File: src/rtl/rd_act_sequencer.sv
// Burst read sequencer: issues len read strobes and delays each issued beat
// through a DELAY-stage stall-aware pipeline to form the activate strobe.
module rd_act_sequencer #(
    parameter int DELAY = 2,
    parameter int LEN_W = 16
) (
    input  logic             clk,
    input  logic             rst_n,
    input  logic             en,
    input  logic             start,
    input  logic [LEN_W-1:0] len,
    input  logic             done,
    output logic             rd,
    output logic             act,
    output logic             busy,
    output logic             finish,
    output logic [LEN_W-1:0] rd_cnt
);

    typedef enum logic [1:0] {
        IDLE  = 2'd0,
        RUN   = 2'd1,
        DRAIN = 2'd2
    } state_t;

    state_t           state, state_next;
    logic [DELAY-1:0] sr, sr_shift, sr_next;
    logic [LEN_W-1:0] len_q, len_next;
    logic [LEN_W-1:0] cnt_next, cnt_inc;
    logic             rd_next, finish_next, issue;

    assign issue   = rd & en;
    assign cnt_inc = rd_cnt + LEN_W'(1);
    assign act     = sr[DELAY-1];

    // NOTE: every signal driven here gets a default before the case so no
    // path leaves it unassigned, which would otherwise infer a latch.
    always_comb begin
        sr_shift    = '0;
        sr_shift[0] = issue;
        for (int i = 1; i < DELAY; i++) begin
            sr_shift[i] = sr[i-1];
        end
        sr_next     = en ? sr_shift : sr;

        state_next  = state;
        rd_next     = rd;
        finish_next = 1'b0;
        cnt_next    = rd_cnt;
        len_next    = len_q;

        case (state)
            IDLE: begin
                if (start) begin
                    cnt_next = '0;
                    if (len != '0) begin
                        len_next   = len;
                        rd_next    = 1'b1;
                        state_next = RUN;
                    end else begin
                        finish_next = 1'b1;
                    end
                end
            end
            RUN: begin
                if (issue) begin
                    cnt_next = cnt_inc;
                end
                // An issue coinciding with done still counts; only further issues stop.
                if ((issue && cnt_inc == len_q) || done) begin
                    rd_next    = 1'b0;
                    state_next = DRAIN;
                end
            end
            DRAIN: begin
                // Complete once the pipeline will be empty after this edge, so
                // finish lands in the cycle right after the last act.
                if (sr_next == '0) begin
                    finish_next = 1'b1;
                    state_next  = IDLE;
                end
            end
            default: state_next = IDLE;
        endcase
    end

    // NOTE: sequential state uses non-blocking assignments so every register
    // samples the pre-edge values regardless of statement order.
    always_ff @(posedge clk or negedge rst_n) begin
        if (!rst_n) begin
            state  <= IDLE;
            sr     <= '0;
            len_q  <= '0;
            rd     <= 1'b0;
            finish <= 1'b0;
            busy   <= 1'b0;
            rd_cnt <= '0;
        end else begin
            state  <= state_next;
            sr     <= sr_next;
            len_q  <= len_next;
            rd     <= rd_next;
            finish <= finish_next;
            busy   <= (state_next != IDLE);
            rd_cnt <= cnt_next;
        end
    end

endmodule

File: config.mk
export PLATFORM = asap7
export DESIGN_NAME = rd_act_sequencer
export DESIGN_NICKNAME = d
export VERILOG_FILES = /design/src/rtl/rd_act_sequencer.sv
export SDC_FILE = /design/constraint.sdc
export NUM_CORES = 1
export LEC_CHECK = 0
export BUFFER_PORTS_ARGS = -buffer_cell BUFx4_ASAP7_75t_R
export CAP_MARGIN = 20
export CELL_PAD_IN_SITES_DETAIL_PLACEMENT = 1
export CELL_PAD_IN_SITES_GLOBAL_PLACEMENT = 1
export CORE_MARGIN = 2
export CORE_UTILIZATION = 51
export CORNER = BC
export CTS_BUF_LIST = BUFx4_ASAP7_75t_R BUFx8_ASAP7_75t_R
export DETAILED_ROUTE_END_ITERATION = 8
export PLACE_DENSITY = 0.88
export SLEW_MARGIN = 5
export SYNTH_ARGS = -nofsm -noshare
export SYNTH_HDL_FRONTEND = slang
export SYNTH_SLANG_ARGS = --single-unit
File: constraint.sdc
# times in ps, capacitances in fF
create_clock -name clk -period 610 [get_ports clk]
set_input_delay 30.5 -clock clk [delete_from_list [all_inputs] [get_ports clk]]
set_output_delay 30.5 -clock clk [all_outputs]
set_load 5 [all_outputs]
==> run metrics, run 1 <==
Routed Antenna Nets 0; number of max-cap violations 0; Core Util, Final 62.7%; drt initial violations 67; Post-CTS Setup Inserts 0; Worst Path Required 649 ps; TritonCTS Buffers 5; Root Buffer BUFx4; area of the multi-input gates 20.2 um^2; input/output buffers 40; Pwr per Cell Area 10300 nW/um^2; worst-margin pin slew 186 ps; min Tclk post-route 310 ps; vias after detailed routing 2806; Routed WL per cell 2.14 um; crit-path max FO 18; Yosys top cell by area DFFASRHQNx1; CP cell instances OR4x1 > NOR2x1 > OA211x2 > OR5x1 > OR5x1 > AND2x2; #FFs+latches synth 39; Leak 23.4 nW; yosys warns 1; DP Wirelength 670 um; Cell Area, Synth 37.9 um^2; Final Non-Filler Cells 407; die width 12.6 um; register area 14.8 um^2; row cnt 31; largest net degree at the start of global routing 40; Final Max Slew Viols 0; Final #Nets 365; CTS tree built; Gate Count Post-Synth 273; n_diodes 0; die area 159 um^2; mean area per synthesized cell 0.139 um^2; Worst Hold Class input port to flop; clock slew at reported path FFs 20 ps; sequential area share after synthesis 39.0%; Most Frequent Cell on Critical Path OR5x1; Max rail drop VDD 2550 uV; Hold Violations, Final 0; Final Setup Violations 0; post-synthesis simple-gate area fraction 24.3%; largest family of logic cells by synthesized area simple AND/OR/NAND/NOR gates; crit-path leading delay family simple AND/OR/NAND/NOR gates; CTS Hold Bufs 1; WL M2 313 um; GRT overflow 0; Ports 41; layout cell share with drive strength beyond 1 32.8%; CP max-delay cell OR4x1; 1st-pass router iterations 3; RSZ-0062 raised after global routing no; Die Y 12.6 um; first-pass GRT wire length 1390 um; Initial Util 53.1%; Adder-Cell Fraction of Synth Area 0%; Crit. End Element flop; Arr. time, crit path 349 ps; vias in the first global route 2711; final period utilization 50.8%; WL M3 433 um; fill count 544; Area Growth Syn to Fin 18.0%; residual DRC count 0; Relative slew margins 42.0%; Placed Cells 398; XOR/XNOR share of the synthesized area 7.65%; M4 WL post-DR 90 um; CP max stage delay 68 ps; Total GRT Usage 6.57%; library cells used by synthesis 36; Clock Tree Buf Depth 2; htree depth 2; worst path buffer plus inverter count 0; design area 44.8 um^2; Startpoint Class flop; Pwr Total 0.460 mW; CP Class flop to flop; post-cts repair resize count 0; vias per cell 6.89; clock sink count 39; overall routed net length 872 um; main area contributors after synthesis DFFASRHQNx1 (39%), AO21x1 (6.5%), NAND2x1 (6.2%); Post-DP Area 43.9 um^2; Final GP Congestion 0.559; core area 71.4 um^2; status finished, final reports clean; setup TNS 0 ps; area share of the largest cell type after synthesis 39.0%; worst skew pair latency 43 ps; Compound-Gate Fraction of Synth Area 21.4%; skew final 2.97 ps; Max Fclk 3230 MHz
stage by stage:
stage          hold WS (ps)  worst slack, ps
2_1_floorplan          13.6              383
3_3_place_gp           45.7              308
3_5_place_dp           45.4              302
4_1_cts                5.78              299
5_1_grt                3.59              293
6_report               5.53              300
cell type report:
cell class / instances / share of cell area [%]
tie cells: 39 / 3.81
clock inverters: 2 / 0.293
flip-flops and latches: 39 / 33.0
clock buffers: 6 / 1.53
well taps: 62 / 4.04
inverters: 29 / 2.83
multi-input cells: 189 / 45.2
repair buffers: 41 / 9.28
state kept, by name, indices dropped and copies added (netlist names):
signal and cells:
finish 1, state 2, rd_cnt 16, sr 2, len_q 16, busy 1, rd 1
cell usage after synthesis:
cell         instances
OR2x2                6
AO211x2              1
AOI22x1              2
XNOR2x2             12
NOR2x1              11
XOR2x2               5
NAND3x1              1
OR2x6                1
NAND2x1             27
OA21x2              20
OR3x1               15
OA33x2               1
OAI21x1             10
NOR3x2               1
AOI21x1              1
DFFASRHQNx1         39
OA211x2              4
OR5x1                6
AND2x2              12
BUFx6f               4
AND4x1               2
TIEHIx1              1
AND3x1               5
AO22x1               1
AOI211x1             2
BUFx3                2
AO21x1              28
OA31x2               1
INVx1               29
AO32x1               3
NOR3x1               2
OR4x1                7
AO221x1              1
XNOR2x1              1
BUFx2                8
BUFx12f              1
path summary, 6_finish.rpt:
path | from | to | slack (ps) | cells after the start
worst max register to register | rd_cnt[0] | state[0] | 300 | 6
worst min-delay path | len[8] | len_q[8] | 6 | 2
worst max-delay path | rd_cnt[0] | state[0] | 300 | 6
min in group asynchronous | rst_n | rd_cnt[11] | 9 | 2
worst min register to register | sr[0] | sr[1] | 50 | 2
max in group asynchronous | rst_n | len_q[5] | 578 | 2
kinds of logic after synthesis:
logic type      after synthesis
simple gates                 96
buf+inv                      44
flops                        39
xor+xnor                     18
other cells                   1
compound gates               75
worst register-to-register path, stage delays in order (launching register included):
cell and delay [ps]:
DFFASRHQNx1 60, OR4x1 68, NOR2x1 55, OA211x2 42, OR5x1 34, OR5x1 33
AND2x2 16
power breakdown:
group,leakage (nW),internal [mW],switching (mW)
logic,18.5,0.127,0.111
clock network,0.614,0.0284,0.0340
registers,4.36,0.125,0.0345
total,23.4,0.281,0.179
placed cells by master, fill, tap and decap left out, drive strengths merged:
master,n
AND2,12
AND3,5
AND4,2
AO21,28
AO211,1
AO22,1
AO221,1
AO32,3
AOI21,1
AOI211,2
AOI22,2
BUF,47
DFFASRHQN,39
INV,31
NAND2,27
NAND3,1
NOR2,11
NOR3,3
OA21,20
OA211,4
OA31,1
OA33,1
OAI21,10
OR2,7
OR3,15
OR4,7
OR5,6
TIEHI,39
XNOR2,13
XOR2,5
per-layer routing:
| metal | part of all wire, % | vias to the layer above | GRT usage [%] |
|---|---|---|---|
| M1 | - | 1030 | - |
| M2 | 36 | 1579 | 13.7 |
| M3 | 50 | 170 | 13.4 |
| M4 | 10 | 27 | 2.57 |
| M5 | 4.0 | 0 | 2.19 |
| M6 | 0 | 0 | 0 |
| M7 | 0 | - | 0 |
Power figures use the tool's default switching activity.
==> run 2: changes to the inputs <==
Settings changed: ABC_AREA set to 1, CORE_UTILIZATION 51 to 43, PLACE_DENSITY 0.88 to 0.8.
Clock period 610 ps to 280 ps, I/O delays scaled along.
==> run metrics, run 2 <==
largest net degree at the start of global routing 40; Final #Nets 411; WL M3 414 um; worst-margin pin slew 140 ps; Area Growth Syn to Fin 27.0%; flop-to-flop setup slack 16 ps; mean area per synthesized cell 0.135 um^2; layout cell share with drive strength beyond 1 28.4%; CP Class flop to flop; main area contributors after synthesis DFFASRHQNx1 (39%), NOR2x1 (9.0%), NAND2x1 (6.2%); yosys warns 1; Core Util, Final 56.4%; fill count 656; worst skew pair latency 43 ps; vias after detailed routing 2774; Final Setup Violations 0; Final Max Slew Viols 0; GRT overflow 0; post-synthesis simple-gate area fraction 28.6%; die area 179 um^2; Routed WL per cell 1.86 um; Relative slew margins 56.3%; Synth async-reset ratio 100%; worst setup path startpoint rd_cnt[4]; most frequent cells in the layout BUFx4 (45), INVx1 (44), NOR2x1 (39), DFFASRHQNx1 (39), TIEHIx1 (39); Worst Hold Class input port to flop; library cells used by synthesis 26; sequential area share after synthesis 39.0%; cells on worst reg2reg path 12; count leader, synth INVx1; #FFs+latches synth 39; drt initial violations 60; first-pass GRT wire length 1390 um; clock slew at reported path FFs 19 ps; Hold Path End len_q[13]; M4 WL post-DR 103 um; M4 usage 2.60%; Total GRT Usage 5.97%; Max rail drop VDD 4060 uV; Top FF cell, synth DFFASRHQNx1; Leak 24.6 nW; Startpoint Class flop; WL M2 320 um; Clock Tree Buf Depth 2; residual DRC count 0; worst setup margin 15.9 ps; row cnt 34; design area 48.1 um^2; Post-DP Area 45.4 um^2; 1st-pass router iterations 4; min Tclk post-route 264 ps; area share of the largest cell type after synthesis 39.0%; CTS tree built; vias per cell 6.04; Crit. End Element flop; Setup WS pre-CTS 14.3 ps; top flop regs len_q x16, rd_cnt x16; HP Start len[13]; RSZ-0062 raised after global routing no; Final Non-Filler Cells 459; Die Y 13.4 um; final period utilization 94.3%; overall routed net length 856 um; Gate Count Post-Synth 281; Hold Violations, Final 0; DP Wirelength 655 um; Cells on Worst Hold Path 3; crit-path max FO 7; Placed Cells 424; largest family of logic cells by synthesized area simple AND/OR/NAND/NOR gates; input/output buffers 40; status finished, final reports clean; n_diodes 0; die width 13.4 um; Routed Antenna Nets 0; Compound-Gate Fraction of Synth Area 17.4%; post-cts repair resize count 0; TritonCTS Buffers 5; synth cell count leaders INVx1 (44), DFFASRHQNx1 (39), NOR2x1 (39), NAND2x1 (27), AO21x1 (20); core area 85.3 um^2; htree depth 2; Cell Area, Synth 37.9 um^2; Pwr per Cell Area 18200 nW/um^2; setup TNS 0 ps; M3 global-route usage 12.2%; number of max-cap violations 0; skew final 3.33 ps; Arr. time, crit path 293 ps; Final GP Congestion 0.555; Root Buffer BUFx4; reg-to-reg endpoint busy; grt M2 use 12.9%; leading cell type in the layout, fill and taps excluded BUFx4; XOR/XNOR share of the synthesized area 7.35%; clock sink count 39; Adder-Cell Fraction of Synth Area 0%; Max Fclk 3790 MHz; Worst Path Required 308 ps; Initial Util 44.4%; Ports 41; GRT busiest layer M2; vias in the first global route 2740; Yosys top cell by area DFFASRHQNx1; R2R Path Start rd_cnt[4]
-- run 2: cell types whose count changed after synthesis, moves of 10 or more --
cell	before	now
XNOR2x2	12	2
INVx1	29	44
AOI21x1	1	15
NOR2x1	11	39
OR3x1	15	0
OA21x2	20	0
-- run 2: area by class of cell --
type / count / area [um^2] / area share [%]
clock buffer: 5 / 0.510 / 1.06
clock inverter: 3 / 0.233 / 0.485
inverter: 50 / 2.27 / 4.73
multi-input combinational: 184 / 20.2 / 42.0
sequential: 39 / 14.8 / 30.7
tap: 68 / 1.98 / 4.12
tie: 39 / 1.71 / 3.55
timing repair buffer: 71 / 6.43 / 13.4
-- run 2: cell families after synthesis --
logic type | Yosys count
AOI/OAI and AO/OA | 60
xor gates and xnor gates | 17
buffers and inverters | 57
DFF | 39
other | 1
and+or+nand+nor | 107
-- run 2: critical path: stages, from the launching register on --
cell,delay [ps]
DFFASRHQNx1,58
NOR2x1,20
NAND2x1,22
NOR2x2,25
NAND2x2,14
XOR2x1,23
XOR2x1,22
NOR2x2,13
INVx2,6
NOR2x1,10
AOI21x1,10
AOI21x1,13
NAND2x2,10
-- run 2: power breakdown --
group	internal, mW	switching, mW	total, mW
Sequential	0.257	0.0534	0.311
Clock	0.0490	0.0779	0.127
Combinational	0.194	0.243	0.437
Total	0.500	0.374	0.874
-- run 2: worst max path at each step --
stage | endpoint | slack [ps] | depth (start not counted)
6_report | busy | 16 | 12
4_1_cts | busy | 11 | 12
3_5_place_dp | busy | 14 | 12
5_1_grt | busy | 3 | 12
3_3_place_gp | busy | 20 | 12
2_1_floorplan | busy | 23 | 12
-- run 2: metrics by stage --
stage          power, mW  hold slack (ps)
2_1_floorplan      0.675            -2.90
3_3_place_gp       0.741             29.9
3_5_place_dp       0.745             30.2
4_1_cts            0.879            0.720
5_1_grt            0.908            0.182
6_report           0.874            0.688
-- run 2: routing by layer --
layer	up-vias	part of all wire (%)
M7	-	0
M6	0	0
M5	0	2.0
M4	21	12
M3	158	48
M2	1521	37
M1	1074	-
-- run 2: repair_timing --
item / in CTS / in global routing
endpoints found under the hold margin: 58 / 0
endpoints found under the setup margin: 0 / 2
setup buffers: 0 / 2
hold buffers: 25 / 0
==> run 3: changes to the inputs <==
Settings changed: CORE_ASPECT_RATIO set to 1.2, REMOVE_ABC_BUFFERS set to 1, TNS_END_PERCENT set to 1.
==> run metrics, run 3 (same netlist as run 2, synthesis figures left out) <==
WL M2 285 um; CP max-delay cell DFFASRHQNx1; Initial Util 44.7%; final period utilization 96.5%; most frequent cells in the layout BUFx4 (47), INVx1 (44), NOR2x1 (39), DFFASRHQNx1 (39), TIEHIx1 (39); WHS 0.762 ps; Final Max Slew Viols 0; Worst Hold Class input port to flop; Placed Cells 432; WL M3 469 um; Routed Antenna Nets 0; vias per cell 5.92; Final Setup Violations 0; CTS tree built; input/output buffers 40; clock slew at reported path FFs 20 ps; Ports 41; n_diodes 0; M4 WL post-DR 85 um; cells on worst reg2reg path 12; design area 48.5 um^2; vias in the first global route 2807; TritonCTS Buffers 5; min Tclk post-route 270 ps; worst skew pair latency 43 ps; Final Non-Filler Cells 467; worst setup margin 9.83 ps; vias after detailed routing 2763; Clock Tree Buf Depth 2; Root Buffer BUFx4; CP cell instances NOR2x2 > NAND2x2 > NOR2x2 > NAND2x2 > XOR2x1 > XOR2x1 > INVx2 > NAND2x1 > NOR2x1 > AOI21x1 > AOI21x1 > NAND2x2; Cells on Worst Hold Path 3; post-cts repair resize count 0; Hold Violations, Final 0; 1st-pass router iterations 4; drt initial violations 66; residual DRC count 0; CP max stage delay 54 ps; clock sink count 39; Leak 25.0 nW; Pwr per Cell Area 18200 nW/um^2; Final #Nets 413; Final GP Congestion 0.557; Max rail drop VDD 4500 uV; Core Util, Final 57.3%; skew final 3.23 ps; core area 84.7 um^2; Crit. End Element flop; worst-margin pin slew 129 ps; Die Y 14.3 um; Routed WL per cell 1.86 um; Relative slew margins 59.8%; Area Growth Syn to Fin 28.1%; CP Class flop to flop; Pwr Total 0.883 mW; status finished, final reports clean; Max Fclk 3700 MHz; Post-DP Area 45.7 um^2; Total GRT Usage 5.94%; Most Frequent Cell on Critical Path NAND2x2; leading cell type in the layout, fill and taps excluded BUFx4; WP depth 12; Arr. time, crit path 299 ps; largest net degree at the start of global routing 40; top flop regs len_q x16, rd_cnt x16; overall routed net length 869 um; Startpoint Class flop; first-pass GRT wire length 1400 um; htree depth 2; die area 179 um^2; layout cell share with drive strength beyond 1 28.8%; Setup WS pre-CTS 12.2 ps; setup TNS 0 ps; Worst Path Required 309 ps; number of max-cap violations 0; GRT overflow 0; worst path buffer plus inverter count 1; DP Wirelength 679 um; RSZ-0062 raised after global routing no; crit-path leading delay family simple AND/OR/NAND/NOR gates; crit-path max FO 10; die width 12.6 um; fill count 637; row cnt 37
==> run 3: worst paths after layout <==
check | start | endpoint | slack, ps
max | rd_cnt[1] | busy | 10
min | len[3] | len_q[3] | 0.8
max reg2reg | rd_cnt[1] | busy | 10
min reg2reg | sr[0] | sr[0] | 45
max in group asynchronous | rst_n | len_q[11] | 231
min in group asynchronous | rst_n | finish | 22
==> run 3: layout make-up <==
class | instances | area, um^2 | share of cell area [%]
Timing Repair Buffer | 73 | 6.63 | 13.7
Multi-Input combinational cell | 184 | 20.2 | 41.6
Tie cell | 39 | 1.71 | 3.52
Tap cell | 74 | 2.16 | 4.45
Sequential cell | 39 | 14.8 | 30.5
Clock inverter | 1 | 0.0583 | 0.120
Inverter | 50 | 2.27 | 4.69
Clock buffer | 7 | 0.714 | 1.47
==> run 3: what timing repair did <==
action | in CTS | in global routing
setup buffers | 0 | 4
hold endpoints to repair | 57 | 2
hold buffers | 21 | 2
setup endpoints to repair | 0 | 1
==> run 3: where the power goes <==
group	total, mW	leakage [nW]	internal [mW]	switching, mW
logic	0.441	20.2	0.198	0.242
clock network	0.132	0.565	0.0608	0.0711
registers	0.310	4.23	0.257	0.0529
total	0.883	25.0	0.516	0.366
==> run 3: metal layers <==
metal / track usage [%] / part of all wire [%] / up-vias
M1: - / - / 1078
M2: 11.1 / 33 / 1530
M3: 13.2 / 54 / 130
M4: 2.58 / 9.8 / 25
M5: 1.83 / 3.3 / 0
M6: 0 / 0 / 0
M7: 0 / 0 / -
==> run 3: tightest hold or removal path, delay by kind of cell <==
family	cells	cell delay [ps]
AOI/OAI and AO/OA	1	15
buffers and inverters	2	28
